[config.mk]
export PLATFORM = ihp-sg13g2
export DESIGN_NAME = inst_buffer
export DESIGN_NICKNAME = d
export VERILOG_FILES = /design/src/rtl/inst_buffer_pkg.sv /design/src/rtl/inst_buffer.sv
export SDC_FILE = /design/constraint.sdc
export NUM_CORES = 1
export LEC_CHECK = 0
export BUFFER_PORTS_ARGS = -buffer_cell sg13g2_buf_4
export CAP_MARGIN = 20
export CORE_MARGIN = 20
export CORE_UTILIZATION = 64
export DETAILED_ROUTE_END_ITERATION = 7
export GPL_ROUTABILITY_DRIVEN = 0
export PLACE_DENSITY = 0.86
export RECOVER_POWER = 25
export SLEW_MARGIN = 0
export SYNTH_ARGS = -nofsm -noshare
export SYNTH_HDL_FRONTEND = slang
export SYNTH_SLANG_ARGS = --single-unit
[constraint.sdc]
create_clock -name clk -period 2.15 [get_ports clk]
set_input_delay 0.215 -clock clk [delete_from_list [all_inputs] [get_ports clk]]
set_output_delay 0.215 -clock clk [all_outputs]
set_load 0.05 [all_outputs]
[src/rtl/inst_buffer_pkg.sv]
// Shared core constants for the fetch-to-decode instruction buffer.
package inst_buffer_pkg;

  localparam int IB_DEPTH = 4;
  localparam int INST_W   = 32;
  localparam int PC_W     = 32;

  // LoongArch canonical NOP: andi r0, r0, 0
  localparam logic [INST_W-1:0] NOP_INST = 32'h0340_0000;

endpackage

[src/rtl/inst_buffer.sv]
// Circular instruction buffer between fetch check and decode.
// Three flush sources share one discard path; storage is a plain register array.
module inst_buffer
  import inst_buffer_pkg::*;
#(
  parameter int DEPTH = IB_DEPTH
) (
  input  logic                       clk,
  input  logic                       reset,
  input  logic                       flush,
  input  logic                       excp_flush,
  input  logic                       ertn_flush,
  input  logic [INST_W-1:0]          in_inst,
  input  logic [PC_W-1:0]            in_pc,
  input  logic                       in_valid,
  output logic                       in_ready,
  output logic                       in_fire,
  output logic [INST_W-1:0]          out_inst,
  output logic [PC_W-1:0]            out_pc,
  output logic                       out_valid,
  input  logic                       out_ready,
  output logic [$clog2(DEPTH):0]     count
);

  localparam int PTR_W = $clog2(DEPTH);
  localparam int CNT_W = PTR_W + 1;
  localparam logic [CNT_W-1:0] FULL_CNT = CNT_W'(DEPTH);

  logic [INST_W-1:0] inst_mem [DEPTH];
  logic [PC_W-1:0]   pc_mem   [DEPTH];
  logic [PTR_W-1:0]  wr_ptr;
  logic [PTR_W-1:0]  rd_ptr;
  logic              anyflush;
  logic              push;
  logic              pop;

  assign anyflush  = flush | excp_flush | ertn_flush;
  // Full means not ready even if decode pops this cycle: no pass-through
  assign in_ready  = !reset && !anyflush && (count != FULL_CNT);
  assign in_fire   = in_valid & in_ready;
  assign out_valid = (count != '0) && !anyflush;
  assign out_inst  = inst_mem[rd_ptr];
  assign out_pc    = pc_mem[rd_ptr];
  assign push      = in_fire;
  assign pop       = out_valid & out_ready;

  always_ff @(posedge clk) begin
    if (reset) begin
      wr_ptr <= '0;
      rd_ptr <= '0;
      count  <= '0;
      for (int i = 0; i < DEPTH; i++) begin
        inst_mem[i] <= '0;
        pc_mem[i]   <= '0;
      end
    end else if (anyflush) begin
      wr_ptr <= '0;
      rd_ptr <= '0;
      count  <= '0;
    end else begin
      if (push) begin
        inst_mem[wr_ptr] <= in_inst;
        pc_mem[wr_ptr]   <= in_pc;
        wr_ptr           <= wr_ptr + 1'b1;
      end
      if (pop) begin
        rd_ptr <= rd_ptr + 1'b1;
      end
      case ({push, pop})
        2'b10:   count <= count + 1'b1;
        2'b01:   count <= count - 1'b1;
        default: count <= count;
      endcase
    end
  end

endmodule

[ihp-sg13g2_excerpts/config.mk]
# From ihp-sg13g2/config.mk (excerpt)
# A value set with ?= is a default, which the design's own settings replace.
export DONT_USE_CELLS += \
sg13g2_lgcp_1 \
sg13g2_sighold \
sg13g2_slgcp_1 \
sg13g2_dfrbp_2
export IO_PLACER_V ?= Metal2
export IO_PLACER_H ?= Metal3
export MIN_ROUTING_LAYER    ?= Metal2
export MAX_ROUTING_LAYER    ?= Metal5
[ihp-sg13g2_excerpts/tech.lef]
# From ihp-sg13g2/lef/sg13g2_tech.lef (excerpt)
LAYER Metal2
  TYPE ROUTING ;
  DIRECTION VERTICAL ;
  PITCH 0.48 ;
  WIDTH 0.20 ;
END Metal2
LAYER Metal3
  TYPE ROUTING ;
  DIRECTION HORIZONTAL ;
  PITCH 0.42 ;
  WIDTH 0.20 ;
END Metal3
LAYER Metal4
  TYPE ROUTING ;
  DIRECTION VERTICAL ;
  PITCH 0.48 ;
  WIDTH 0.20 ;
END Metal4
LAYER Metal5
  TYPE ROUTING ;
  DIRECTION HORIZONTAL ;
  PITCH 0.42 ;
  WIDTH 0.20 ;
END Metal5
# From ihp-sg13g2/lef/sg13g2_stdcell.lef (excerpt)
SITE CoreSite
  CLASS CORE ;
  SIZE 0.48 BY 3.78 ;
END CoreSite
[ihp-sg13g2_excerpts/setRC.tcl]
# From ihp-sg13g2/setRC.tcl (excerpt)
# kohm/um and pF/um, for estimates until the routed wires are extracted.
set_layer_rc -layer Metal2 -resistance 2.53519E-03 -capacitance 1.69121E-04
set_layer_rc -layer Metal3 -resistance 1.54329E-03 -capacitance 1.82832E-04
set_layer_rc -layer Metal4 -resistance 6.31424E-04 -capacitance 1.66454E-04
set_layer_rc -layer Metal5 -resistance 6.84051E-04 -capacitance 8.57431E-05
set_wire_rc -signal -resistance 2.07259E-03 -capacitance 1.73072E-04
set_wire_rc -clock -resistance 2.48603E-03 -capacitance 1.44812E-04
[ihp-sg13g2_excerpts/cells.lib]
/* Parts of the Liberty data used for synthesis and timing (excerpt, values as in the source). It
   holds, for a selection of cell families, the type with the most instances after synthesis of the
   first run. Some cells of the worst setup path after synthesis of the first run are included.
   Delay tables are given for some arcs of that path. Further tables are examples, with their first
   few index points only. Other cells, attributes and tables are omitted. */
/* ihp-sg13g2/lib/sg13g2_stdcell_typ_1p20V_25C.lib */
library (sg13g2_stdcell_typ_1p20V_25C) {
  delay_model : table_lookup;
  capacitive_load_unit (1,pf);
  leakage_power_unit : "1pW";
  time_unit : "1ns";
  voltage_unit : "1V";
  input_threshold_pct_fall : 50;
  input_threshold_pct_rise : 50;
  nom_temperature : 25;
  nom_voltage : 1.2;
  output_threshold_pct_fall : 50;
  output_threshold_pct_rise : 50;
  slew_lower_threshold_pct_fall : 20;
  slew_lower_threshold_pct_rise : 20;
  slew_upper_threshold_pct_fall : 80;
  slew_upper_threshold_pct_rise : 80;
  operating_conditions (sg13g2_stdcell_typ_1p20V_25C) {
    process : 1;
    temperature : 25;
    voltage : 1.2;
  }
  power_lut_template (POWER_7x7ds1) {
    variable_1 : input_transition_time;
    variable_2 : total_output_net_capacitance;
  }
  lu_table_template (TIMING_DELAY_7x7ds1) {
    variable_1 : input_net_transition;
    variable_2 : total_output_net_capacitance;
  }
  power_lut_template (passive_POWER_7x1ds1) {
    variable_1 : input_transition_time;
  }
  cell (sg13g2_buf_1) {
    area : 7.2576;
    cell_leakage_power : 110.317;
    pin (X) {
      direction : "output";
      function : "A";
    }
    pin (A) {
      direction : "input";
      capacitance : 0.00226339;
      rise_capacitance : 0.00229273;
      fall_capacitance : 0.00223405;
    }
  }
  cell (sg13g2_buf_16) {
    area : 45.36;
    pin (X) {
      direction : "output";
      function : "A";
      timing () {
        related_pin : "A";
        timing_sense : positive_unate;
        timing_type : combinational;
        cell_rise (TIMING_DELAY_7x7ds1) {
          index_1 ("0.0186, 0.0966, 0.174, 0.3294, 0.6408, 1.263, 2.5074");
          index_2 ("0.001, 0.3744, 0.624, 1.0368, 1.728, 2.88, 4.8");
          values ( \
            "0.0559696, 0.129942, 0.174003, 0.246122, 0.366899, 0.567565, 0.901839", \
            "0.09361, 0.168776, 0.212744, 0.284899, 0.405533, 0.606663, 0.940961", \
            "0.118026, 0.195208, 0.238981, 0.311206, 0.431669, 0.632459, 0.966917", \
            "0.153532, 0.234971, 0.278392, 0.350112, 0.470125, 0.670778, 1.00496", \
            "0.20233, 0.294003, 0.336776, 0.408536, 0.527923, 0.72739, 1.06152", \
            "0.267844, 0.375442, 0.419163, 0.490642, 0.60992, 0.808407, 1.14129", \
            "0.357741, 0.487835, 0.534002, 0.609052, 0.728364, 0.926306, 1.25873" \
          );
        }
      }
    }
    pin (A) {
      direction : "input";
      capacitance : 0.0170499;
      rise_capacitance : 0.0173358;
      fall_capacitance : 0.016764;
    }
  }
  cell (sg13g2_dfrbpq_1) {
    area : 48.9888;
    cell_leakage_power : 510.516;
    pin (Q) {
      direction : "output";
      function : "IQ";
    }
    pin (CLK) {
      direction : "input";
      capacitance : 0.00276968;
      rise_capacitance : 0.00296935;
      fall_capacitance : 0.00253673;
      internal_power () {
        rise_power (passive_POWER_7x1ds1) {
          index_1 ("0.0186, 0.0966");
          values ( \
            "0.0110468, 0.0106605" \
          );
        }
      }
    }
    pin (D) {
      direction : "input";
      capacitance : 0.00141962;
      rise_capacitance : 0.00140953;
      fall_capacitance : 0.00142972;
    }
    pin (RESET_B) {
      direction : "input";
      capacitance : 0.00508666;
      rise_capacitance : 0.00509659;
      fall_capacitance : 0.00507838;
    }
    ff (IQ,IQN) {
      clear : "RESET_B'";
      clocked_on : "CLK";
      next_state : "D";
    }
  }
  cell (sg13g2_mux2_1) {
    area : 18.144;
    cell_leakage_power : 246.339;
    pin (X) {
      direction : "output";
      function : "(!S*A0)+(S*A1)";
      internal_power () {
        related_pin : "S";
        rise_power (POWER_7x7ds1) {
          index_1 ("0.0186, 0.0966, 0.174");
          index_2 ("0.001, 0.0234");
          values ( \
            "0.00907677, 0.00945737", \
            "0.00898543, 0.00934673", \
            "0.00895423, 0.00924473" \
          );
        }
      }
    }
    pin (A0) {
      direction : "input";
      capacitance : 0.00278055;
      rise_capacitance : 0.00282301;
      fall_capacitance : 0.00273808;
    }
    pin (A1) {
      direction : "input";
      capacitance : 0.00288461;
      rise_capacitance : 0.0029269;
      fall_capacitance : 0.00284232;
    }
    pin (S) {
      direction : "input";
      capacitance : 0.00505031;
      rise_capacitance : 0.00509659;
      fall_capacitance : 0.00500403;
    }
  }
  cell (sg13g2_nor2b_1) {
    area : 9.072;
    cell_leakage_power : 130.258;
    pin (Y) {
      direction : "output";
      function : "!(A+!B_N)";
    }
    pin (A) {
      direction : "input";
      capacitance : 0.00292348;
      rise_capacitance : 0.00299738;
      fall_capacitance : 0.00284958;
    }
    pin (B_N) {
      direction : "input";
      capacitance : 0.00226593;
      rise_capacitance : 0.00229613;
      fall_capacitance : 0.00223574;
    }
  }
  cell (sg13g2_or2_1) {
    area : 9.072;
    pin (X) {
      direction : "output";
      function : "(A+B)";
      timing () {
        related_pin : "A";
        timing_sense : positive_unate;
        timing_type : combinational;
        cell_rise (TIMING_DELAY_7x7ds1) {
          index_1 ("0.0186, 0.0966, 0.174, 0.3294, 0.6408, 1.263, 2.5074");
          index_2 ("0.001, 0.0234, 0.039, 0.0648, 0.108, 0.18, 0.3");
          values ( \
            "0.0563667, 0.122341, 0.165774, 0.237463, 0.357008, 0.555979, 0.887581", \
            "0.0935304, 0.160028, 0.203514, 0.275138, 0.394738, 0.594669, 0.925671", \
            "0.117497, 0.184864, 0.228309, 0.299867, 0.419418, 0.618627, 0.95038", \
            "0.152188, 0.221451, 0.264793, 0.336617, 0.45612, 0.655116, 0.987167", \
            "0.198737, 0.275622, 0.318411, 0.389313, 0.508599, 0.707384, 1.03908", \
            "0.261431, 0.350174, 0.393657, 0.464476, 0.583084, 0.781821, 1.1128", \
            "0.339497, 0.449747, 0.495955, 0.566761, 0.686559, 0.884863, 1.21571" \
          );
        }
      }
    }
    pin (A) {
      direction : "input";
      capacitance : 0.00246875;
      rise_capacitance : 0.0024593;
      fall_capacitance : 0.00247819;
    }
    pin (B) {
      direction : "input";
      capacitance : 0.00229712;
      rise_capacitance : 0.00234896;
      fall_capacitance : 0.00224527;
    }
  }
}
# Word level (Yosys, flattened, before mapping)
# Memory sizes are Yosys's and may differ from the RTL's. A register that Yosys moved wholly into a read port is not among the register bits.
# Cells that the tools add are included.
dict set report totals {
  ff_bits 7
  latchBits 0
  ram_bits 256
  rom_bits 0
  inputBits 71
  output_inout_bits 70
  wordCells 43
  memories 2
}
# name words word_bits rd rd_ports_with_merged_regs write_ports line
set memory_table {}
lappend memory_table {inst_mem 4 32 1 1 4 inst_buffer.sv:29} ;# logic [INST_W-1:0] inst_mem [DEPTH];
lappend memory_table {pc_mem 4 32 1 1 4 inst_buffer.sv:30} ;# logic [PC_W-1:0] pc_mem [DEPTH];
dict set report op_classes {
  add_sub_neg 4
  multipliers 0
  div 0
  order_cmp 0
  n_eq_ne 3
  shift 0
  muxes 17
  n_bitwise 4
  reduce_logical 10
}
# op n
set ops {}
lappend ops {{32-bit 2-to-1 mux} 2}
lappend ops {{32-bit OR reduction} 2}
lappend ops {{2-bit 2-to-1 mux} 6}
lappend ops {{1-bit 2-to-1 mux} 8}
lappend ops {{3-bit case mux with 2 select lines} 1}
lappend ops {{2-bit by 1-bit adder with 2-bit output (second input constant)} 2}
lappend ops {{3-bit by 1-bit adder with 3-bit output (second input constant)} 1}
lappend ops {{1-bit logical AND} 3}
lappend ops {{3-bit != test (second input constant)} 1}
lappend ops {{3-bit nonzero test} 1}
lappend ops {{3-bit by 1-bit subtractor with 3-bit output (second input constant)} 1}
lappend ops {{1-bit bitwise AND} 2}
lappend ops {{2-bit by 1-bit equality test with 1-bit output (second input constant)} 1}
lappend ops {{2-bit equality test (second input constant)} 1}
lappend ops {{1-bit zero test} 2}
lappend ops {{1-bit OR} 2}
lappend ops {{2-bit nonzero test} 1}
lappend ops {{2-bit OR reduction} 1}

# Depth between registers and ports, before layout
# Gate-level depths: netlist of the first run.
dict set report logic_depth {
  depth_word 12
  ltp_mapped 7
  mapped_depth_nobuf 4
}

# Worst setup path before layout of the first run
# Ideal clock, no wire load.
dict set report synth_path {
  kind {register to register}
  startpoint {register count[0]}
  endpoint {memory inst_mem[3][0]}
  setup_time_ns 0.122
  arrival_ns 1.171
  required_ns 2.028
  slack_ns 0.857
  stages_incl_launch_ff 8
  n_path_buf 3
  period_less_slack_ns 1.293
  path_cell_list {dfrbpq_1 > buf_8 > or2_1 > o21ai_1 > nor4_2 > buf_8 > buf_16 > mux2_1}
}
# element line
set synth_rtl {}
lappend synth_rtl {{start, declared} inst_buffer.sv:22} ;# output logic [$clog2(DEPTH):0] count
lappend synth_rtl {{start signal, assigned} inst_buffer.sv:70} ;# 2'b10: count <= count + 1'b1;
lappend synth_rtl {{start signal, assigned} inst_buffer.sv:71} ;# 2'b01: count <= count - 1'b1;
lappend synth_rtl {{start signal, assigned} inst_buffer.sv:72} ;# default: count <= count;
lappend synth_rtl {{end, declared} inst_buffer.sv:29}

# The excerpt's cells in the synthesized netlist of the first run
# cell n total_area_um2
set synth_cell_usage {}
lappend synth_cell_usage {dfrbpq_1 265 12982.0}
lappend synth_cell_usage {mux2_1 257 4663.0}
lappend synth_cell_usage {nor2b_1 257 2331.5}
lappend synth_cell_usage {buf_1 36 261.3}
lappend synth_cell_usage {buf_16 24 1088.6}
lappend synth_cell_usage {or2_1 1 9.1}
lappend synth_cell_usage {{types not in the excerpt (26)} 129 3177.0}
lappend synth_cell_usage {{all cells} 969 24512.5}

# Slew, load and delay along the worst setup path after synthesis of the first run
# Ideal clock, no wire load.
dict set report synth_launch {
  kind {register to register}
  launch_clock_arrival_ns 0.0000
}
# cell arc edges in_slew_ns output_load_pF arc_delay_ns
set synth_arcs {}
lappend synth_arcs {dfrbpq_1 CLK->Q rise->rise 0.0000 0.0587 0.3107}
lappend synth_arcs {buf_8 A->X rise->rise 0.2446 0.0224 0.1434}
lappend synth_arcs {or2_1 A->X rise->rise 0.0352 0.0105 0.0924}
lappend synth_arcs {o21ai_1 A2->Y rise->fall 0.0595 0.0114 0.0980}
lappend synth_arcs {nor4_2 D->Y fall->rise 0.0878 0.0087 0.1307}
lappend synth_arcs {buf_8 A->X rise->rise 0.1400 0.1244 0.1573}
lappend synth_arcs {buf_16 A->X rise->rise 0.0770 0.0510 0.0942}
lappend synth_arcs {mux2_1 S->X rise->fall 0.0291 0.0014 0.1444}
dict set report synth_capture {
  arrival_ns 1.1710
  required_ns 2.0283
  slack_ns 0.8573
}

==> run summary, run 1 <==
r2r endpoint: pc_mem[3][19]
Resize count post-CTS: 0
fin util: 79.1%
DR iter-0 viols: 433
Post-DRT Antenna Nets: 0
Setup Fix Bufs, Post-CTS: 0
worst-path maximum fanout: 8
Internal: 9930 uW
global-route wire length before repair: 64600 um
Worst-path clk slew: 0.03 ns
GRT overflow: 0
port bufs: 140
warnings from Yosys: 1
sw frac: 14.8%
# DRC: 0
Critical Path RT: 2.33 ns
Final min period: 1.86 ns
Core Box Area: 37700 sq um
Mapped Avg Cell Area: 25.3 sq um
Peak VDD IR: 0.00473 V
starting density of the core: 65.1%
Top Ports: 141
Metal4 WL: 530 um
routed len/inst: 28.6 um
CTS Hold Bufs: 0
Die ar.: 55600 sq um
TritonCTS clock tree: done
Max-Cap Viols: 0
critical path type: reg2reg
type of origin of the critical path: register
Worst EP arrival: 2.04 ns
register area share after synthesis: 53.0%
die height: 236 um
power per cell area: 391 nW/um^2
top cells by area, synth: dfrbpq_1 53%, mux2_1 19%, mux4_1 9.9%, nor2b_1 9.5%, buf_16 4.4%
distinct cell type count after synthesis: 32
Skew-Pair Late Insertion Delay: 0.31 ns
R2R Path Start: count[2]
post-synth top area share: 53.0%
Nets: 1528
R2R cell count: 6
max-fanout violation count: 0
Total GRT Usage: 9.95%
Post-Syn Area: 24500 sq um
clock skew: 0.0101 ns
Root Driver: buf_8
DR WL Metal3: 17400 um
Rows: 51
CP endpoint kind: register
Worst Hold Class: in2reg
wl on Metal2: 23900 um
cts bufs inserted: 43
Syn-to-layout area delta: 21.5%
Setup TNS: 0 ns
most frequent cells in the layout: 265 x dfrbpq_1, 265 x tiehi, 257 x nor2b_1, 257 x mux2_1, 135 x buf_4
htree depth: 3
outcome: finished, final reports clean
vias in the first global route: 8986
Diodes inserted: 0
Max Freq: 538 MHz
Hold EP: inst_mem[2][18]
FF-to-FF setup slack: 0.29 ns
switching power: 1720 uW
RSZ-0062 raised after global routing: false
combinational fraction of design power: 3.2%
die width: 236 um
largest net degree at the start of global routing: 9
#FFs+latches synth: 265
via count: 8220
n_taps: 0
hold path start: in_inst[18]
PnR worst setup slack: 0.291 ns
Pins Over Slew Limit: 0
pre-CTS WS: 0.407 ns
clk sinks: 265
vias per inst: 5.62
clk buf depth: 3
total routed wirelength: 41800 um
sequential power share: 57.7%
post-synth top area cell: dfrbpq_1
final setup vio count: 0
share of layout cells above drive strength 1: 13.8%
DP HPWL: 31200 um
hold depth: 2
Hold Vio Cnt, Final: 0
drt pass-1 iters: 4
worst-margin pin slew: 0.544 ns
Synth Instances: 969
Slew headroom: 78.3%
initial antenna violation count: 0
Final period util: 86.5%
Leak: 0.725 uW
clock share of power: 39.1%
[logic make-up (layout without fill, tap and decap cells)]
group	Yosys count	in the layout	synth area share, %
buffers and inverters	80	310	6.55
flip-flops	265	265	53.0
multiplexers	321	321	29.0
XOR/XNOR	3	3	0.178
AND/OR/NAND/NOR	287	287	10.8
AO/OA/AOI/OAI	12	12	0.503
other	1	265	0.0296
[stage by stage]
step | cells | cell area [sq um] | power, uW | hold slack, ns
3_3_place_gp | 1412 | 27800 | 7130 | 0.306
6_report | 1463 | 29800 | 11600 | 0.114
4_1_cts | 1463 | 29900 | 11700 | 0.0875
2_1_floorplan | 1233 | 26400 | 6980 | 0.291
5_1_grt | 1463 | 29800 | 11900 | 0.0813
3_5_place_dp | 1412 | 27800 | 7140 | 0.324
[worst max-delay path by stage]
stage / startpoint / end / slack (ns) / cells past startpoint
2_1_floorplan: count[0] / inst_mem[3][0] / 0.86 / 7
3_3_place_gp: ertn_flush / pc_mem[2][0] / 0.37 / 6
3_5_place_dp: ertn_flush / pc_mem[2][4] / 0.41 / 6
4_1_cts: register / out_inst[1] / 0.33 / 4
5_1_grt: count[2] / pc_mem[3][19] / 0.17 / 6
6_report: count[2] / pc_mem[3][19] / 0.29 / 6
[worst max-delay path: stages, from the launching register on]
cell	delay [ns]
dfrbpq_1	0.24
inv_1	0.12
o21ai_1	0.14
nor4_1	0.45
buf_1	0.33
buf_1	0.24
mux2_1	0.21
[state kept, by name, summed over array words and instances (netlist names), named ones only]
register	count
pc_mem	128
rd_ptr	2
count	3
inst_mem	128
wr_ptr	2
[area by class of cell]
type                            count  area (sq um)
Clock buffer                       50          2070
Clock inverter                      1          5.44
Fill cell                        1343          7890
Inverter                            5          27.2
Multi-Input combinational cell    623          9900
Sequential cell                   265         13000
Tie cell                          265          1920
Timing Repair Buffer              254          2860
[power groups by stage]
stage	sequential, uW	clock (uW)	combinational, uW
2_1_floorplan	6780	0	200
3_3_place_gp	6780	0	358
3_5_place_dp	6780	0	361
4_1_cts	6720	4570	364
5_1_grt	6720	4750	404
6_report	6720	4550	372
[metal layers]
metal / part of all wire, % / up-vias / track usage [%]
Metal2: 57 / 3721 / 26.3
Metal3: 42 / 95 / 14.7
Metal4: 1.3 / 0 / 0
Metal5: 0 / - / 0
Metal1: - / 4404 / -
[cell usage after synthesis, drive strengths merged]
master and count:
tiehi 1, nand2b 1, mux2 257, or2 1
mux4 64, and2 2, nand2 3, nand3 2
nor2 8, xor2 2, dfrbpq 265, a21o 1
buf 75, a221oi 1, and4 2, o21ai 4
inv 5, nor4 3, or3 1, nand4 4
nor3 2, and3 1, nor2b 257, a21oi 6
xnor2 1
(Power assumes the default switching activity.)
==> run 2: changes to the inputs <==
- CELL_PAD_IN_SITES_DETAIL_PLACEMENT: default -> 1
- CELL_PAD_IN_SITES_GLOBAL_PLACEMENT: default -> 2
- CORE_UTILIZATION: 64 -> 49
- CTS_BUF_LIST: default -> sg13g2_buf_4
- GPL_TIMING_DRIVEN: default -> 0
- PLACE_DENSITY: 0.86 -> 0.87
==> run 2 against run 1 <==
Effect of this change: sequential power about the same; final area is 0.82% higher; via count increased by 4.1%; highest routed layer unchanged; largest cell class unchanged.
==> run summary, run 2 (synthesis gave the netlist of run 1 again) <==
Peak VDD IR: 0.00428 V (was 0.00473 V)
RSZ-0062 raised after global routing: false (unchanged)
cts bufs inserted: 57 (was 43)
Rows: 58 (was 51)
die height: 264 um (was 236 um)
R2R Path Start: count[2] (unchanged)
vias per inst: 5.38 (was 5.62)
Skew-Pair Late Insertion Delay: 0.39 ns (was 0.31 ns)
clk sinks: 265 (unchanged)
largest net degree at the start of global routing: 9 (unchanged)
Final min period: 1.99 ns (was 1.86 ns)
non-filler cells, final: 1590 (was 1463)
Pins Over Slew Limit: 0 (unchanged)
Cells after DPL: 1443 (was 1412)
die width: 264 um (was 236 um)
Final period util: 92.7% (was 86.5%)
Critical Path RT: 1.93 ns (was 2.33 ns)
vias in the first global route: 9678 (was 8986)
Regs by FF count: inst_mem: 128 flops, pc_mem: 128 flops, count: 3 flops (unchanged)
via count: 8555 (was 8220)
Total GRT Usage: 9.34% (was 9.95%)
n_taps: 0 (unchanged)
share of layout cells above drive strength 1: 13.9% (was 13.8%)
Max-Cap Viols: 0 (unchanged)
Worst Hold Class: in2reg (unchanged)
Leak: 1.23 uW (was 0.725 uW)
routed len/inst: 31.4 um (was 28.6 um)
Worst EP arrival: 1.78 ns (was 2.04 ns)
power per cell area: 313 nW/um^2 (was 391 nW/um^2)
multi-input logic area: 9890 sq um (was 9900 sq um)
drt pass-1 iters: 4 (unchanged)
Top Ports: 141 (unchanged)
critical path type: reg2out (was reg2reg)
Metal4 WL: 120 um (was 530 um)
global-route wire length before repair: 74400 um (was 64600 um)
total routed wirelength: 50000 um (was 41800 um)
register area: 13000 sq um (unchanged)
Max Freq: 502 MHz (was 538 MHz)
clock skew: 0.0119 ns (was 0.0101 ns)
Hold Vio Cnt, Final: 0 (unchanged)
GRT overflow: 0 (unchanged)
hold path start: out_ready (was in_inst[18])
clk buf depth: 3 (unchanged)
CP endpoint kind: output pin (was register)
most frequent cells in the layout: 265 x dfrbpq_1, 265 x tiehi, 257 x nor2b_1, 257 x mux2_1, 191 x buf_4 (was 265 x dfrbpq_1, 265 x tiehi, 257 x nor2b_1, 257 x mux2_1, 135 x buf_4)
Setup TNS: 0 ns (unchanged)
Syn-to-layout area delta: 22.5% (was 21.5%)
outcome: finished, final reports clean (unchanged)
Worst-path clk slew: 0.05 ns (was 0.03 ns)
worst-margin pin slew: 0.410 ns (was 0.544 ns)
max-fanout violation count: 0 (unchanged)
Post-DRT Antenna Nets: 0 (unchanged)
# DRC: 0 (unchanged)
Core Box Area: 48900 sq um (was 37700 sq um)
port bufs: 139 (was 140)
Slew headroom: 83.6% (was 78.3%)
DR WL Metal3: 21300 um (was 17400 um)
Die ar.: 69500 sq um (was 55600 sq um)
DR iter-0 viols: 272 (was 433)
Root Driver: buf_4 (was buf_8)
type of origin of the critical path: register (unchanged)
htree depth: 3 (unchanged)
final setup vio count: 0 (unchanged)
Nets: 1637 (was 1528)
Setup Fix Bufs, Post-CTS: 0 (unchanged)
wl on Metal2: 28500 um (was 23900 um)
initial antenna violation count: 0 (unchanged)
TritonCTS clock tree: done (unchanged)
Fillers: 2855 (was 1343)
Final Power: 9400 uW (was 11600 uW)
DP HPWL: 37600 um (was 31200 um)
starting density of the core: 50.1% (was 65.1%)
Diodes inserted: 0 (unchanged)
worst-path maximum fanout: 8 (unchanged)
## run 2: changes by cell type in the layout (fill, tap and decap cells not counted), sizes merged
cell / before / now
inv: 6 / 31
dlygate4sd3: 0 / 64
buf: 304 / 342
## run 2: cell type report
| class | count | area share, % |
|---|---|---|
| plain buffers | 75 | 2.18 |
| clock buffers | 57 | 2.76 |
| clock inverters | 26 | 0.490 |
| inverters | 5 | 0.0907 |
| multi-input cells | 623 | 33.0 |
| flip-flops and latches | 265 | 43.2 |
| tie cells | 265 | 6.41 |
| repair buffers | 274 | 11.9 |
## run 2: worst paths after layout
| path | end | slack [ns] | cells past startpoint |
|---|---|---|---|
| worst max-delay path | out_inst[25] | 0.16 | 6 |
| worst min-delay path | register | 0.1 | 4 |
| worst max register to register | pc_mem[3][12] | 0.22 | 9 |
| worst min register to register | wr_ptr[1] | 0.32 | 2 |
## run 2: metal layers
| metal | track usage [%] | vias to the layer above | share of wire [%] |
|---|---|---|---|
| Metal4 | 0 | 0 | 0.24 |
| Metal2 | 23.6 | 3895 | 57 |
| Metal1 | - | 4637 | - |
| Metal3 | 14.7 | 23 | 43 |
| Metal5 | 0 | - | 0 |
## run 2: through the flow
step | cell area (sq um) | setup WS (ns) | hold slack (ns) | util [%]
floorplan | 26400 | 0.857 | 0.291 | -
global placement | 28400 | 0.678 | 0.307 | 58.1
detailed placement | 29000 | 0.0216 | 0.310 | 59.2
CTS | 30100 | 0.00245 | 0.000284 | 61.4
global route | 30000 | 0.0152 | 0.0650 | 61.3
finish | 30000 | 0.157 | 0.0999 | 61.3
## run 2: timing repair
item	CTS	global route
resized for setup	7	5
hold endpoints to repair	9	220
hold buffers	7	57
setup endpoints to repair	48	221
## run 2: critical path: stages (launching register included)
cell	delay (ns)
dfrbpq_1	0.18
buf_2	0.12
buf_2	0.20
buf_2	0.17
buf_2	0.25
mux4_1	0.33
buf_4	0.13
## run 2: report_power, final
part / internal (uW) / switching (uW) / total, uW
registers: 6680 / 8.12 / 6690
logic: 215 / 265 / 480
clock network: 1010 / 1220 / 2230
==> run 3: changes to the inputs <==
- MAX_ROUTING_LAYER: default -> Metal4
- TNS_END_PERCENT: default -> 50
==> run 3 against run 2 <==
Effect of this change: cell count stayed put; combinational power hardly changed; fmax is 0.63% higher; first-iteration DRC count is 11% higher; register-to-register slack better by 0.03 ns; utilization stayed put; count of clock-buffer cells in the layout stayed put; wire length is 0.19% lower; via count is 0.32% lower; flip-flop and latch count stayed put; worst setup slack better by 0.013 ns; non-clock buffer count stayed put; largest power group unchanged.
==> run summary, run 3 (synthesis gave the netlist of run 1 again) <==
CP top delay family: buffers and inverters (unchanged)
Skew-Pair Late Insertion Delay: 0.39 ns (about the same)
share of layout cells above drive strength 1: 13.9% (unchanged)
global-route wire length before repair: 74500 um (was 74400 um)
Critical Path Max Stage Delay: 0.33 ns (about the same)
Core Box Area: 48900 sq um (unchanged)
power per cell area: 313 nW/um^2 (about the same)
port bufs: 139 (unchanged)
routed len/inst: 31.4 um (about the same)
Pins Over Slew Limit: 0 (unchanged)
# DRC: 0 (unchanged)
wl on Metal2: 28300 um (was 28500 um)
most frequent cells in the layout: 265 x dfrbpq_1, 265 x tiehi, 257 x nor2b_1, 257 x mux2_1, 191 x buf_4 (unchanged)
clk buf depth: 3 (unchanged)
R2R Path Start: count[2] (unchanged)
via count: 8528 (was 8555)
Peak VDD IR: 0.00428 V (about the same)
CP max stage cell: mux4_1 (unchanged)
Setup Fix Bufs, Post-CTS: 0 (unchanged)
critical path type: reg2out (unchanged)
register area: 13000 sq um (unchanged)
cts bufs inserted: 57 (unchanged)
Max-Cap Viols: 0 (unchanged)
worst-margin pin slew: 0.411 ns (was 0.410 ns)
clock skew: 0.0151 ns (was 0.0119 ns)
area post-placement: 29000 sq um (unchanged)
r2r endpoint: pc_mem[3][12] (unchanged)
vias per inst: 5.36 (was 5.38)
Slew headroom: 83.6% (about the same)
Worst Hold Class: in2reg (unchanged)
Final period util: 92.1% (was 92.7%)
drt pass-1 iters: 4 (unchanged)
Leak: 1.23 uW (unchanged)
RSZ-0062 raised after global routing: false (unchanged)
non-filler cells, final: 1590 (unchanged)
die width: 264 um (unchanged)
hold path start: out_ready (unchanged)
total routed wirelength: 49900 um (was 50000 um)
Fillers: 2855 (unchanged)
final setup vio count: 0 (unchanged)
outcome: finished, final reports clean (unchanged)
multi-input logic area: 9890 sq um (unchanged)
Metal4 WL: 152 um (was 120 um)
Most common cell on crit path: buf_2 (unchanged)
DR WL Metal3: 21400 um (was 21300 um)
TritonCTS clock tree: done (unchanged)
Critical Path RT: 1.93 ns (about the same)
worst-path maximum fanout: 8 (unchanged)
CP endpoint kind: output pin (unchanged)
Root Driver: buf_4 (unchanged)
Worst-path clk slew: 0.05 ns (about the same)
initial antenna violation count: 0 (unchanged)
Top Ports: 141 (unchanged)
DP HPWL: 37600 um (unchanged)
CP cell instances: buf_2 -> buf_2 -> buf_2 -> buf_2 -> mux4_1 -> buf_4 (unchanged)
Syn-to-layout area delta: 22.5% (unchanged)
n_taps: 0 (unchanged)
Final min period: 1.98 ns (was 1.99 ns)
Setup TNS: 0 ns (unchanged)
CP bufs+invs: 5 (unchanged)
Cells after DPL: 1443 (unchanged)
Regs by FF count: inst_mem: 128 flops, pc_mem: 128 flops, count: 3 flops (unchanged)
vias in the first global route: 9746 (was 9678)
hold depth: 4 (unchanged)
Rows: 58 (unchanged)
FF-to-FF setup slack: 0.25 ns (was 0.22 ns)
Post-DRT Antenna Nets: 0 (unchanged)
Diodes inserted: 0 (unchanged)
Max Freq: 505 MHz (was 502 MHz)
clk sinks: 265 (unchanged)
Finished Cell Area: 30000 sq um (unchanged)
DR iter-0 viols: 302 (was 272)
Total GRT Usage: 12.9% (was 9.34%)
Hold WS: 0.0990 ns (was 0.0999 ns)
Hold Vio Cnt, Final: 0 (unchanged)
WP depth: 6 (unchanged)
Die ar.: 69500 sq um (unchanged)
type of origin of the critical path: register (unchanged)
starting density of the core: 50.1% (unchanged)
Worst EP arrival: 1.77 ns (was 1.78 ns)
R2R cell count: 9 (unchanged)
die height: 264 um (unchanged)
largest net degree at the start of global routing: 9 (unchanged)
GRT overflow: 0 (unchanged)
htree depth: 3 (unchanged)
Nets: 1637 (unchanged)
max-fanout violation count: 0 (unchanged)
## run 3: cell counts in the layout (fill, tap and decap cells not counted)
No cell type changed its count.
## run 3: layer usage
layer	vias up	part of all wire, %	global-route usage, %
Metal5	-	0	-
Metal4	0	0.30	0
Metal3	21	43	14.7
Metal2	3876	57	23.6
Metal1	4631	-	-
## run 3: cell type report
class	instances	area share [%]
plain buffers	75	2.18
clock buffers	57	2.76
tie cells	265	6.41
repair buffers	274	11.9
flip-flops and latches	265	43.2
multi-input cells	623	33.0
clock inverters	26	0.490
inverters	5	0.0907
## run 3: worst max-delay path by stage
stage	endpoint	slack, ns
final	out_inst[25]	0.17
after global routing	out_pc[26]	0.02
after CTS	out_pc[26]	0.002
after detailed placement	pc_mem[3][11]	0.02
after global placement	out_inst[25]	0.68
after floorplan	inst_mem[3][0]	0.86
## run 3: worst reg2reg max path, stage by stage (launching register included)
cell and delay, ns:
dfrbpq_1 0.20, buf_1 0.13, inv_1 0.10, o21ai_1 0.13
nor4_1 0.21, buf_8 0.14, buf_2 0.16, buf_1 0.18
buf_1 0.30, mux2_1 0.23
## run 3: per-stage QoR
| stage | total power [uW] | util [%] | setup slack [ns] |
|---|---|---|---|
| finish | 9400 | 61.3 | 0.169 |
| global route | 9660 | 61.3 | 0.0205 |
| CTS | 9360 | 61.4 | 0.00245 |
| detailed placement | 7190 | 59.2 | 0.0216 |
| global placement | 7170 | 58.1 | 0.678 |
| floorplan | 6980 | - | 0.857 |
## run 3: power breakdown
group          switching [uW]  total [uW]  internal (uW)
Sequential               8.06        6690           6680
Clock                    1220        2230           1010
Combinational             265         480            215
Total                    1490        9400           7910
## run 3: timing repair
item	CTS	global route
setup endpoints to repair	48	221
gates resized for setup	7	5
endpoints found under the hold margin	9	207
hold buffers	7	57
